===== src/rtl/pacman_turn_buffer.sv =====
// Buffers keyboard turn requests and releases them to pacman_move on tile alignment (reversals at once).
// Optional turn statistics ports/counters are built when PACMAN_TURN_STATS_EN is defined.
module pacman_turn_buffer #(
    parameter int TILE_LOG2     = 4,
    parameter int GRID_OFFSET_X = 8,
    parameter int GRID_OFFSET_Y = 9,
    parameter int HOLD_FRAMES   = 8
) (
    input  logic               clk,
    input  logic               reset,
    input  logic               startOfFrame,
    input  logic               playGame,
    input  logic               key_up,
    input  logic               key_down,
    input  logic               key_right,
    input  logic               key_left,
    input  logic signed [10:0] topLeftX,
    input  logic signed [10:0] topLeftY,
    output logic               Y_up_key,
    output logic               Y_down_key,
    output logic               X_right_key,
    output logic               X_left_key,
    output logic               pending_valid,
    output logic [1:0]         pending_dir
`ifdef PACMAN_TURN_STATS_EN
    ,
    output logic [7:0]         turns_issued,
    output logic [7:0]         turns_expired
`endif
);

    localparam logic [1:0] DIR_DOWN  = 2'b00;
    localparam logic [1:0] DIR_RIGHT = 2'b01;
    localparam logic [1:0] DIR_LEFT  = 2'b10;
    localparam logic [1:0] DIR_UP    = 2'b11;

    localparam logic [TILE_LOG2-1:0] OFF_X     = TILE_LOG2'(GRID_OFFSET_X);
    localparam logic [TILE_LOG2-1:0] OFF_Y     = TILE_LOG2'(GRID_OFFSET_Y);
    localparam logic [7:0]           HOLD_LAST = 8'(HOLD_FRAMES - 1);

    typedef enum logic [1:0] {IDLE_ST, PENDING_ST, ISSUE_ST} state_t;

    state_t     state_q, state_d;
    logic [1:0] pending_dir_q, pending_dir_d;
    logic [1:0] cur_dir_q, cur_dir_d;
    logic [1:0] next_dir_q, next_dir_d;
    logic       next_valid_q, next_valid_d;
    logic [7:0] hold_cnt_q, hold_cnt_d;
    logic [3:0] keys_q, keys_d;
    logic       play_q, play_d;
    logic [3:0] out_q, out_d;

    logic [3:0] keys_raw, press_vec;
    logic       press_any;
    logic [1:0] press_dir;
    logic       aligned, play_rise;
    logic [1:0] cur_eff, nd_eff;
    logic       nv_eff;
    logic       issue_evt, expire_evt;

    // key vectors ordered {up, down, right, left}
    assign keys_raw  = {key_up, key_down, key_right, key_left};
    assign press_vec = keys_raw & ~keys_q;
    assign press_any = |press_vec;
    assign aligned   = (topLeftX[TILE_LOG2-1:0] == OFF_X) && (topLeftY[TILE_LOG2-1:0] == OFF_Y);
    assign play_rise = playGame & ~play_q;
    assign cur_eff   = play_rise ? DIR_RIGHT : cur_dir_q;

    always_comb begin
        press_dir = DIR_LEFT;
        if (press_vec[3])      press_dir = DIR_UP;
        else if (press_vec[2]) press_dir = DIR_DOWN;
        else if (press_vec[1]) press_dir = DIR_RIGHT;
    end

    always_comb begin
        state_d       = state_q;
        pending_dir_d = pending_dir_q;
        cur_dir_d     = cur_eff;
        next_dir_d    = next_dir_q;
        next_valid_d  = next_valid_q;
        hold_cnt_d    = hold_cnt_q;
        keys_d        = keys_raw;
        play_d        = playGame;
        out_d         = 4'b0000;
        issue_evt     = 1'b0;
        expire_evt    = 1'b0;
        nv_eff        = next_valid_q | press_any;
        nd_eff        = press_any ? press_dir : next_dir_q;

        if (!playGame) begin
            state_d       = IDLE_ST;
            pending_dir_d = DIR_RIGHT;
            hold_cnt_d    = 8'd0;
            next_valid_d  = 1'b0;
        end else begin
            case (state_q)
                IDLE_ST: begin
                    if (press_any && press_dir != cur_eff) begin
                        pending_dir_d = press_dir;
                        hold_cnt_d    = 8'd0;
                        state_d       = PENDING_ST;
                    end
                end
                PENDING_ST: begin
                    // a fresh press restarts the request; issue beats expiry
                    if (press_any) begin
                        pending_dir_d = press_dir;
                        hold_cnt_d    = 8'd0;
                    end else if (pending_dir_q == ~cur_eff || aligned) begin
                        state_d = ISSUE_ST;
                    end else if (startOfFrame) begin
                        if (hold_cnt_q == HOLD_LAST) begin
                            state_d    = IDLE_ST;
                            hold_cnt_d = 8'd0;
                            expire_evt = 1'b1;
                        end else begin
                            hold_cnt_d = hold_cnt_q + 8'd1;
                        end
                    end
                end
                ISSUE_ST: begin
                    if (press_any) begin
                        next_dir_d   = press_dir;
                        next_valid_d = 1'b1;
                    end
                    if (startOfFrame) begin
                        issue_evt    = 1'b1;
                        cur_dir_d    = pending_dir_q;
                        next_valid_d = 1'b0;
                        // a press caught during the turn becomes the next request
                        if (nv_eff && nd_eff != pending_dir_q) begin
                            pending_dir_d = nd_eff;
                            hold_cnt_d    = 8'd0;
                            state_d       = PENDING_ST;
                        end else begin
                            state_d = IDLE_ST;
                        end
                    end
                end
                default: state_d = IDLE_ST;
            endcase
        end

        if (state_d == ISSUE_ST) out_d[pending_dir_d] = 1'b1;
    end

    always_ff @(posedge clk or posedge reset) begin
        if (reset) begin
            state_q       <= IDLE_ST;
            pending_dir_q <= DIR_RIGHT;
            cur_dir_q     <= DIR_RIGHT;
            next_dir_q    <= DIR_RIGHT;
            next_valid_q  <= 1'b0;
            hold_cnt_q    <= 8'd0;
            keys_q        <= 4'b0000;
            play_q        <= 1'b0;
            out_q         <= 4'b0000;
        end else begin
            state_q       <= state_d;
            pending_dir_q <= pending_dir_d;
            cur_dir_q     <= cur_dir_d;
            next_dir_q    <= next_dir_d;
            next_valid_q  <= next_valid_d;
            hold_cnt_q    <= hold_cnt_d;
            keys_q        <= keys_d;
            play_q        <= play_d;
            out_q         <= out_d;
        end
    end

    assign Y_down_key    = out_q[DIR_DOWN];
    assign X_right_key   = out_q[DIR_RIGHT];
    assign X_left_key    = out_q[DIR_LEFT];
    assign Y_up_key      = out_q[DIR_UP];
    assign pending_valid = (state_q == PENDING_ST) || (state_q == ISSUE_ST);
    assign pending_dir   = pending_dir_q;

    logic unused_pos;
    assign unused_pos = ^{topLeftX[10:TILE_LOG2], topLeftY[10:TILE_LOG2]};

`ifdef PACMAN_TURN_STATS_EN
    logic [7:0] issued_q, issued_d, expired_q, expired_d;

    always_comb begin
        issued_d  = issued_q;
        expired_d = expired_q;
        if (issue_evt && issued_q != 8'hFF)   issued_d  = issued_q + 8'd1;
        if (expire_evt && expired_q != 8'hFF) expired_d = expired_q + 8'd1;
    end

    always_ff @(posedge clk or posedge reset) begin
        if (reset) begin
            issued_q  <= 8'd0;
            expired_q <= 8'd0;
        end else begin
            issued_q  <= issued_d;
            expired_q <= expired_d;
        end
    end

    assign turns_issued  = issued_q;
    assign turns_expired = expired_q;
`else
    logic unused_stats;
    assign unused_stats = issue_evt ^ expire_evt;
`endif

endmodule


===== config.mk =====
export PLATFORM = asap7
export DESIGN_NAME = pacman_turn_buffer
export DESIGN_NICKNAME = d
export VERILOG_FILES = /design/src/rtl/pacman_turn_buffer.sv
export SDC_FILE = /design/constraint.sdc
export NUM_CORES = 1
export LEC_CHECK = 0
export BUFFER_PORTS_ARGS = -buffer_cell BUFx4_ASAP7_75t_R
export CAP_MARGIN = 10
export CORE_AREA = 1.5 1.5 8.3 8.5
export CORNER = BC
export CTS_CLUSTER_SIZE = 14
export DETAILED_ROUTE_END_ITERATION = 10
export DIE_AREA = 0 0 9.8 10
export HOLD_SLACK_MARGIN = 5.0
export PLACE_DENSITY = 0.79
export SETUP_SLACK_MARGIN = 2.0
export SLEW_MARGIN = 20
export SYNTH_ARGS = -nofsm -noshare
export SYNTH_HDL_FRONTEND = slang
export SYNTH_SLANG_ARGS = --single-unit

===== constraint.sdc =====
# times in ps, capacitances in fF
create_clock -name clk -period 440 [get_ports clk]
set_input_delay 66 -clock clk [delete_from_list [all_inputs] [get_ports clk]]
set_output_delay 66 -clock clk [all_outputs]
set_load 2 [all_outputs]

=== After elaboration in Yosys (flattened, before gate mapping) ===
Cells that the tools add are included.

* Add/sub/neg operators: 1
* $lt $le $gt $ge: 2
* Eq/ne operators: 17
* Multiplexer cells: 39
* Bitwise operators: 6
* Reductions and logical operators: 11

{| class="wikitable"
|+ Operators with widths
! operator !! number
|-
| $mux 8 || 8
|-
| $mux 2 || 20
|-
| $pmux 8 s3 || 1
|-
| $pmux 2 s3 || 2
|-
| $ne 3x3->1 const B || 3
|-
| $add 8x1->8 const B || 1
|-
| $eq 4x4->1 const B || 2
|-
| $eq 8x3->1 const B || 1
|-
| $ne 4x4->1 const B || 2
|-
| $mux 1 || 6
|-
| $reduce_and 6->1 || 1
|-
| $and 4x4->4 || 1
|-
| $eq 2x2->1 const B || 2
|-
| $logic_and 1x1->1 || 4
|-
| $mux 4 || 1
|-
| $ne 2x2->1 || 2
|-
| $ne 4x1->1 const B || 1
|-
| $not 4->4 || 1
|-
| $reduce_and 2->1 || 2
|-
| $reduce_or 4->1 || 1
|-
| $lt 2x3->1 const B || 1
|-
| $ne 3x2->1 const B || 1
|-
| $demux 1 s2 || 1
|-
| $eq 2x1->1 const B || 1
|-
| 9 further kinds || 10
|}

* Flip-flop bits (word level): 26
* Input bits: 30
* Output and inout port bits: 7
* Word-level logic and storage cells: 85

=== Logic depth before layout (Yosys ltp) ===
Gate-level depths: netlist (run 1).

* Depth after elaboration: 17
* Depth in mapped cells: 9
* Mapped depth without buffers: 8

=== Worst setup path after synthesis (run 1) ===
Ideal clock, no wire load.

* Kind: input-to-reg
* Start: in key_down
* End: reg hold_cnt_q[3]
* Library setup time: 14.8 ps
* Data arrival time: 229.8 ps
* Required time: 425.2 ps
* Slack: 195.3 ps
* Stages: 9
* Buffers on the path: 2
* Cells stage by stage: AO22x2 BUFx6f NOR2x2 AND4x2 OA22x2 AOI221x1 BUFx6f NAND2x1 AO32x2

* Cells in the longest elaborated chain, start to end: 8
* Elaborated cells between the ends (all ways): 18
* Those cells by class: eq/ne: 6; mux: 6; bitwise: 2; reduce/logical: 4

{| class="wikitable"
|+ RTL lines
! what !! RTL line !! text
|-
| from (decl) || 14 || <nowiki>input logic key_down,</nowiki>
|-
| $and 4x4->4 (*) || 63 || <nowiki>assign press_vec = keys_raw & ~keys_q;</nowiki>
|-
| $mux 2 || 72 || <nowiki>else if (press_vec[2]) press_dir = DIR_DOWN;</nowiki>
|-
| $mux 2 || 71 || <nowiki>if (press_vec[3]) press_dir = DIR_UP;</nowiki>
|-
| $mux 2 || n/a ||
|-
| $ne 2x2->1 || 132 || <nowiki>if (nv_eff && nd_eff != pending_dir_q) begin</nowiki>
|-
| $logic_and 1x1->1 || 132 ||
|-
| $ne 3x3->1 (no source line) || n/a ||
|-
| $reduce_and 6->1 (no source line) || n/a ||
|-
| to (signal assigned) || 165 || <nowiki>hold_cnt_q <= hold_cnt_d;</nowiki>
|-
| to (decl) || 48 || <nowiki>logic [7:0] hold_cnt_q, hold_cnt_d;</nowiki>
|}

Mark *: on every way between the ends. The rest lies on a longest branch, timed or not.
A chain may end at the register's enable or synchronous reset.

=== Worst setup path after layout (run 1) ===
* Start: reg keys_q[2]
* End: reg hold_cnt_q[3]

* Cells in the longest elaborated chain, start to end: 9
* Elaborated cells between the ends (all ways): 19
* Those cells by class: eq/ne: 6; mux: 6; bitwise: 3; reduce/logical: 4

{| class="wikitable"
|+ RTL lines
! what !! RTL line !! text
|-
| from (decl) || 49 || <nowiki>logic [3:0] keys_q, keys_d;</nowiki>
|-
| from (signal assigned) || 166 || <nowiki>keys_q <= keys_d;</nowiki>
|-
| $not 4->4 (*) || 63 ||
|-
| $and 4x4->4 (*) || 63 ||
|-
| $mux 2 || 72 ||
|-
| $mux 2 || 71 ||
|-
| $mux 2 || n/a ||
|-
| $ne 2x2->1 || 132 ||
|-
| $logic_and 1x1->1 || 132 ||
|-
| $ne 3x3->1 (no source line) || n/a ||
|-
| $reduce_and 6->1 (no source line) || n/a ||
|}

Marked as above.

==> results.json, run 1 <==
{
  "cts_setup_buffers": 0,
  "maxCapViolations": 0,
  "post-route-util_pct": 63.9,
  "cp.arrival_ps": 299,
  "numCtsBuffers": 3,
  "crit_chain": "AO22x2 -> NOR2x2 -> AND4x2 -> OA22x2 -> AOI221x1 -> NAND2x1 -> AO32x2",
  "critPathMaxFanout": 11,
  "min_path_cells": 1,
  "fin_total_pwr_uw": 167,
  "rsz0062_at_grt": "no",
  "required_ps": 465,
  "die_h_um": 10,
  "end_kind": "register",
  "wl_m3_um": 197,
  "drt_iter0_markers": 25,
  "pwr_density_cell_mw_per_mm2": 5720,
  "n_fill_cell": 252,
  "reg2reg_to": "hold_cnt_q[3]",
  "pin_count": 37,
  "wl_um": 447,
  "final_cell_mix": "DFFASRHQNx1 (26), TIEHIx1 (26), INVx1 (24)",
  "grt_pass1_wl_um": 734,
  "rows": 25,
  "fin_worst_skew_ps": 3.73,
  "synth.yosys.seq_area_share_pct": 40.3,
  "num-nets-final": 257,
  "clk_latency_ps": 38,
  "r2r_cells": 7,
  "place_hpwl_um": 343,
  "final.min_clock_period_ps": 274,
  "critPathMaxStageDelay_ps": 54,
  "grt_remaining_overflow": 0,
  "maxSlewHeadroom_pct": 47.2,
  "cts.sinks": 26,
  "firstDrtPassIters": 2,
  "fin_tns_setup_ps": 0,
  "area_growth_pct": 19.1,
  "cts_buffer_depth": 2,
  "final_max_slew_viol_count": 0,
  "leakagePower_nw": 14.3,
  "min_path_type": "input port to register",
  "reg2reg_slack_ps": 166,
  "first_global_vias": 1607,
  "status": "finished, final reports clean",
  "ctsHoldBuffers": 0,
  "setup_viol": 0,
  "max_freq_ghz": 3.65,
  "path_clk_slew_ps": 32,
  "startpoint": "keys_q[2]",
  "ir_worst_vdd_v": 0.00144,
  "critPathTopFamily": "compound AO/OA/AOI/OAI gates",
  "htree_levels": 1,
  "coreArea_um2": 45.6,
  "crit_path_start_kind": "register",
  "antenna_cells": 0,
  "place_congestion": 0.505,
  "cts-resized-gates": 0,
  "vias": 1852,
  "synth_cell_types": 39,
  "hold_viol": 0,
  "instances_no_fill": 276,
  "route.detailed.drc": 0,
  "criticalPathCategory": "register to register",
  "viasPerCell": 6.71,
  "timing.rr.start": "keys_q[2]",
  "dp_cells": 272,
  "crit_path_top_delay_cell": "DFFASRHQNx1",
  "cts-root-buf": "BUFx2",
  "worstMarginPinSlew_ps": 169,
  "crit_end": "hold_cnt_q[3]",
  "cts_tree": "built",
  "ys_warn_count": 1,
  "ant_nets": 0,
  "die_area_um2": 98.0,
  "critical_path_buf_inv_count": 0,
  "grt_max_degree": 27,
  "die_w_um": 9.80,
  "period_share_pct": 62.3,
  "routedLengthm2_um": 186,
  "synthCells": 180,
  "initial_core_util_pct": 53.6,
  "synthesis.area_um2": 24.4,
  "syn_area_per_cell_um2": 0.136,
  "drive_above_1_share_pct": 24.3,
  "ys_ff_latch": 26,
  "cp_num_cells": 7,
  "wire_per_inst_um": 1.62,
  "route.m4.wl_um": 53,
  "io_buffers": 22,
  "grtUsageTotal_pct": 5.70
}
stage by stage:
stage	instance area [µm²]	hold slack, ps	setup WS (ps)
global route	29.1	26.8	155
detailed placement	28.7	41.1	139
CTS	29.1	28.8	166
floorplan	25.5	38.6	195
global placement	28.7	40.6	138
finish	29.1	29.6	166
how the worst min path moves through the flow:
stage | slack (ps) | to | from
4_1_cts | 29 | keys_q[0] | key_left
5_1_grt | 27 | keys_q[0] | key_left
2_1_floorplan | 39 | hold_cnt_q[2] | hold_cnt_q[2]
3_3_place_gp | 41 | next_dir_q[1] | next_dir_q[1]
6_report | 30 | keys_q[0] | key_left
3_5_place_dp | 41 | hold_cnt_q[2] | hold_cnt_q[2]
area by class of cell:
| type | instances | area [µm²] | area share (%) |
|---|---|---|---|
| clock buffers | 4 | 0.394 | 1.35 |
| inverters | 26 | 1.17 | 4.01 |
| multi-input cells | 122 | 12.8 | 44.1 |
| flip-flops and latches | 26 | 9.86 | 33.9 |
| well taps | 50 | 1.46 | 5.01 |
| tie cells | 26 | 1.14 | 3.91 |
| repair buffers | 22 | 2.25 | 7.72 |
registers in the layout (all words and copies together) (netlist names):
register,flops
state_q,2
out_q,4
next_dir_q,2
play_q,1
pending_dir,2
keys_q,4
hold_cnt_q,8
next_valid_q,1
cur_dir_q,2
kinds of logic after synthesis:
group                  Yosys count  synth area share, %
AND/OR/NAND/NOR                 64                 25.2
buffers and inverters           31                 6.92
other                            1                0.179
flip-flops                      26                 40.3
AO/OA/AOI/OAI                   55                 25.4
XOR/XNOR                         3                 2.03
Yosys cell counts:
library cell  count  share of area, %
AO32x2            1              0.54
XNOR2x2           2               1.3
BUFx6f            2               1.2
TIEHIx1           1              0.18
XNOR2x1           1              0.72
OR5x1             1              0.48
NAND2x2           1              0.60
AND4x1            6               2.5
AND3x2            1              0.42
OA33x2            1              0.60
NOR2x2            1              0.60
NAND2x1          13               4.7
OA21x2            5               2.1
NOR2x1            6               2.1
INVx1            24               4.3
OR3x1            10               3.6
OA211x2           1              0.48
AO21x2            1              0.42
NOR3x1            2               1.3
NAND3x1           1              0.66
OR2x2             3               1.1
OAI21x1          12               5.7
AOI21x1           5               2.4
BUFx2             2              0.60
AO221x1           4               2.4
AND4x2            1              0.48
BUFx3             1              0.36
AO21x1           18               6.4
AND3x1            8               2.9
AO22x1            2               1.1
OR4x1             2              0.84
AND2x2            7               2.5
AOI221x1          1              0.84
AOI22x1           2               1.2
AND5x1            1              0.48
DFFASRHQNx1      26                40
OA22x2            1              0.60
AO22x2            1              0.60
INVx2             2              0.48
power by group:
part | total (mW) | switching (mW) | leakage (nW) | internal [mW]
Clock | 0.0467 | 0.0271 | 0.283 | 0.0196
Sequential | 0.0665 | 0.00439 | 2.82 | 0.0621
Combinational | 0.0533 | 0.0296 | 11.2 | 0.0236
worst register-to-register path, stage delays in order, from the launching register on:
cell and delay (ps):
DFFASRHQNx1 54, AO22x2 34, NOR2x2 22, AND4x2 35, OA22x2 22, AOI221x1 43, NAND2x1 28, AO32x2 25
per-layer routing:
metal,track usage [%],up-vias,part of all wire [%]
M2,14.3,1005,42
M7,0,-,0
M3,9.83,141,44
M1,-,694,-
M4,1.88,12,12
M5,1.81,0,2.0
M6,0,0,0
No activity file was read; power rests on OpenSTA's default activity.
==> run 2, diff against run 1 <==
Settings changed: CORE_AREA 1.5 1.5 8.3 8.5 to 1.5 1.5 8.6 8.8, DIE_AREA 0 0 9.8 10 to 0 0 10.1 10.3, PLACE_DENSITY 0.79 to 0.76.
Clock period 440 ps to 220 ps, I/O delays scaled along.
==> results.json, run 2 (synthesized netlist as in run 1, its figures left out) <==
{
  "ff_latch_area_um2": 9.86,
  "coreArea_um2": 49.7,
  "viasPerCell": 6.18,
  "status": "finished with violations",
  "pwr-share-clk_pct": 25.8,
  "area_growth_pct": 31.6,
  "final_cell_mix": "BUFx3 (29), DFFASRHQNx1 (26), TIEHIx1 (26)",
  "grtUsageTotal_pct": 5.57,
  "ir_worst_vdd_v": 0.00308,
  "min_path_type": "input port to register",
  "cts-root-buf": "BUFx2",
  "place_congestion": 0.513,
  "io_buffers": 22,
  "clk_latency_ps": 38,
  "initial_core_util_pct": 49.2,
  "setup_viol": 11,
  "critPathMaxFanout": 8,
  "grt_remaining_overflow": 0,
  "place_hpwl_um": 374,
  "pwr_density_cell_mw_per_mm2": 11100,
  "pin_count": 37,
  "drive_above_1_share_pct": 35.0,
  "leakagePower_nw": 17.4,
  "critical_path_buf_inv_count": 1,
  "cts_buffer_depth": 2,
  "maxSlewHeadroom_pct": 71.4,
  "grt_pass1_wl_um": 779,
  "power.switching_uw": 126,
  "final.min_clock_period_ps": 232,
  "placedInstanceArea_um2": 31.2,
  "p_comb_share_pct": 37.8,
  "design_area_um2": 32.2,
  "hold_viol": 0,
  "postLayoutSetupSlackWorst_ps": -11.6,
  "crit_path_top_delay_cell": "DFFASRHQNx1",
  "antenna_cells": 0,
  "vias": 1928,
  "wire_per_inst_um": 1.48,
  "final_max_slew_viol_count": 0,
  "dp_worst_setup_slack_ps": -8.55,
  "swShare_pct": 35.2,
  "maxCapViolations": 0,
  "numCtsBuffers": 3,
  "path_clk_slew_ps": 31,
  "power_frac_seq_pct": 36.4,
  "end_kind": "register",
  "required_ps": 245,
  "route.detailed.drc": 0,
  "drt_iter0_markers": 25,
  "die_w_um": 10.1,
  "ant_nets": 0,
  "wl_um": 462,
  "die_h_um": 10.3,
  "crit_chain": "AO22x2 -> NOR2x2 -> AND4x2 -> OA22x2 -> AOI221x1 -> BUFx3 -> NAND2x1 -> AO32x2",
  "num-nets-final": 291,
  "layout_commonest_cell": "BUFx3",
  "cts.sinks": 26,
  "cp.arrival_ps": 256,
  "critPathTopFamily": "compound AO/OA/AOI/OAI gates",
  "worstMarginPinSlew_ps": 91.6,
  "die_area_um2": 104,
  "crit_path_start_kind": "register",
  "firstDrtPassIters": 4,
  "first_global_vias": 1849,
  "fin_total_pwr_uw": 358,
  "critPathMaxStageDelay_ps": 52,
  "top_regs": "hold_cnt_q x8, keys_q x4, out_q x4",
  "htree_levels": 1,
  "n_fill_cell": 287,
  "max_freq_ghz": 4.32,
  "fin_worst_skew_ps": 3.81,
  "grt_max_degree": 15,
  "multiInputGateArea_um2": 12.9,
  "rsz0062_at_grt": "yes",
  "regMostFlops": "hold_cnt_q",
  "p_int_uw": 232,
  "period_share_pct": 105,
  "criticalPathCategory": "register to register",
  "largest_register_ffs": 8,
  "violations": "negative setup slack",
  "rows": 26,
  "cts_tree": "built"
}
-- run 2: worst reg2reg max path: stages, from the launching register on --
cell and delay (ps):
DFFASRHQNx1 52, AO22x2 32, NOR2x2 19, AND4x2 30, OA22x2 19, AOI221x1 12, BUFx3 24, NAND2x1 10
AO32x2 20
-- run 2: final timing paths --
check                                    from              to  slack (ps)  depth (start not counted)
worst max-delay path                keys_q[2]   hold_cnt_q[3]         -12                          8
worst min-delay path                key_right       keys_q[1]           8                          2
worst max register to register      keys_q[2]   hold_cnt_q[3]         -12                          8
worst min register to register  hold_cnt_q[2]   hold_cnt_q[2]          42                          1
max in group asynchronous               reset   hold_cnt_q[0]         144                          3
min in group asynchronous               reset  pending_dir[1]          14                          2
-- run 2: timing repair --
action                                  CTS  global route
pin swaps                                16             2
endpoints found under the setup margin   12            14
cloned                                    0             0
resized for setup                         2             0
hold buffers                              4             0
setup buffers                             2             1
endpoints found under the hold margin     4             0
-- run 2: stage by stage --
stage                     std cells  util, %  hold WS, ps  setup TNS (ps)
after floorplan                 205        -         23.0           -29.1
after global placement          301     62.8         40.2           -43.1
after CTS                       311     64.6         7.95           -55.3
after detailed placement        301     62.8         40.2           -53.1
after global routing            312     64.8         6.44            -158
final                           312     64.8         8.21           -78.8
-- run 2: final cells by class --
cell class | instances | share of cell area, %
repair buffers | 56 | 16.2
multi-input cells | 122 | 40.0
clock buffers | 4 | 1.22
inverters | 26 | 3.63
tie cells | 26 | 3.54
flip-flops and latches | 26 | 30.6
well taps | 52 | 4.71
-- run 2: power by group through the flow --
stage	sequential (mW)	clock, mW	combinational [mW]
5_1_grt	0.131	0.0985	0.140
3_5_place_dp	0.134	0	0.129
2_1_floorplan	0.136	0	0.0871
3_3_place_gp	0.134	0	0.129
6_report	0.130	0.0924	0.135
4_1_cts	0.130	0.0934	0.133
-- run 2: per-layer routing --
metal  GRT usage, %  up-vias  routed length [µm]
M1                -      762                   -
M2             10.9     1042                 146
M3             12.5      104                 251
M4             1.46       20                  40
M5             1.88        0                  23
M6                0        0                   0
M7                0        -                   0
==> run 3, diff against run 2 <==
Settings changed: CORE_AREA 1.5 1.5 8.6 8.8 to 1.5 1.5 10.7 10.9, DIE_AREA 0 0 10.1 10.3 to 0 0 12.2 12.4, PLACE_DENSITY 0.76 to 0.51.
==> results.json, run 3 (synthesized netlist as in run 1, its figures left out) <==
{
  "startpoint": "keys_q[3]",
  "rsz0062_at_grt": "yes",
  "n_fill_cell": 443,
  "instances_no_fill": 325,
  "largest_register_ffs": 8,
  "pin_count": 37,
  "post-route-util_pct": 38.3,
  "numCtsBuffers": 3,
  "drt_iter0_markers": 65,
  "vias": 1877,
  "fin_worst_skew_ps": 3.64,
  "ff_latch_area_um2": 9.86,
  "timing.rr.start": "keys_q[3]",
  "max_freq_ghz": 4.30,
  "route.detailed.drc": 0,
  "fin_total_pwr_uw": 357,
  "wire_per_inst_um": 1.53,
  "viasPerCell": 5.78,
  "coreArea_um2": 84.3,
  "final_max_slew_viol_count": 0,
  "final.min_clock_period_ps": 233,
  "violations": "negative setup slack",
  "dp_worst_setup_slack_ps": -7.39,
  "path_clk_slew_ps": 33,
  "ant_nets": 0,
  "postLayoutSetupSlackWorst_ps": -12.5,
  "die_h_um": 12.4,
  "first_global_vias": 1764,
  "min_path_type": "input port to register",
  "die_w_um": 12.2,
  "initial_core_util_pct": 29.0,
  "final_cell_mix": "DFFASRHQNx1 (26), TIEHIx1 (26), BUFx3 (26)",
  "end_kind": "register",
  "firstDrtPassIters": 3,
  "clk_latency_ps": 38,
  "place_hpwl_um": 410,
  "worstMarginPinSlew_ps": 114,
  "htree_levels": 1,
  "multiInputGateArea_um2": 12.9,
  "grt_max_degree": 18,
  "cts-root-buf": "BUFx2",
  "crit_path_start_kind": "register",
  "grt_pass1_wl_um": 808,
  "hold_viol": 0,
  "die_area_um2": 151,
  "required_ps": 245,
  "dp_cells": 316,
  "cts_buffer_depth": 2,
  "grt_remaining_overflow": 0,
  "route.m4.wl_um": 20,
  "critPathMaxFanout": 7,
  "setup_viol": 9,
  "leakagePower_nw": 17.0,
  "wl_m3_um": 265,
  "grtUsageTotal_pct": 4.08,
  "routedLengthm2_um": 191,
  "cp.arrival_ps": 258,
  "wl_um": 498,
  "criticalPathCategory": "register to register",
  "top_regs": "hold_cnt_q x8, keys_q x4, out_q x4",
  "io_buffers": 22,
  "area_growth_pct": 32.2,
  "status": "finished with violations",
  "hold_path_startpoint": "key_left",
  "ir_worst_vdd_v": 0.00270,
  "drive_above_1_share_pct": 34.2,
  "maxSlewHeadroom_pct": 64.4,
  "rows": 34,
  "cts_tree": "built",
  "pwr_density_cell_mw_per_mm2": 11100,
  "maxCapViolations": 0,
  "antenna_cells": 0,
  "place_congestion": 0.506,
  "cts.sinks": 26,
  "num-nets-final": 288,
  "regMostFlops": "hold_cnt_q",
  "period_share_pct": 106
}
==> run 3: cell count changes in the layout (fill, tap and decap cells not counted) <==
cell / delta
BUFx2: +1
BUFx3: -3
BUFx6f: -1
==> run 3: timing repair <==
action	in CTS	in global routing
pin swaps	2	0
resized for setup	2	0
cloned	0	0
hold buffers	4	1
hold endpoints to repair	4	1
setup buffers	0	0
endpoints found under the setup margin	12	13
==> run 3: cell type report <==
cell class,count,share of cell area (%)
Sequential cell,26,30.5
Tap cell,68,6.14
Multi-Input combinational cell,122,39.9
Clock buffer,4,1.22
Tie cell,26,3.52
Timing Repair Buffer,53,15.1
Inverter,26,3.61
==> run 3: final timing paths <==
kind	to	slack, ps	cells after the start
worst max-delay path	hold_cnt_q[3]	-13	8
worst min-delay path	keys_q[0]	7	2
worst max register to register	hold_cnt_q[3]	-13	8
worst min register to register	hold_cnt_q[2]	42	1
max in group asynchronous	state_q[0]	139	3
min in group asynchronous	out_q[0]	21	2
==> run 3: where the power goes <==
part           internal [mW]  switching (mW)  total, mW  leakage (nW)
combinational         0.0648          0.0663      0.131          13.9
clock                 0.0393          0.0563     0.0956         0.283
sequential             0.124         0.00600      0.130          2.82
total                  0.228           0.129      0.357          17.0
==> run 3: metal layers <==
metal,up-vias,part of all wire [%],GRT usage (%)
M4,22,4.0,1.13
M3,54,53,9.02
M1,756,-,-
M6,0,0,0
M5,0,4.0,1.12
M2,1045,38,8.39
M7,-,0,0
==> run 3: through the flow <==
step | cell area (µm²) | TNS (ps) | hold slack [ps]
2_1_floorplan | 25.5 | -29.1 | 23.0
3_3_place_gp | 31.5 | -44.8 | 40.4
3_5_place_dp | 31.5 | -50.6 | 40.4
4_1_cts | 32.2 | -71.5 | 6.09
5_1_grt | 32.3 | -157 | 5.72
6_report | 32.3 | -67.3 | 7.46
==> run 3: critical path: stages (launching register included) <==
cell,delay (ps)
DFFASRHQNx1,56
AND2x2,23
AO221x1,28
XNOR2x2,24
AO21x1,16
AOI221x1,18
BUFx3,24
NAND2x1,8
AO32x2,20
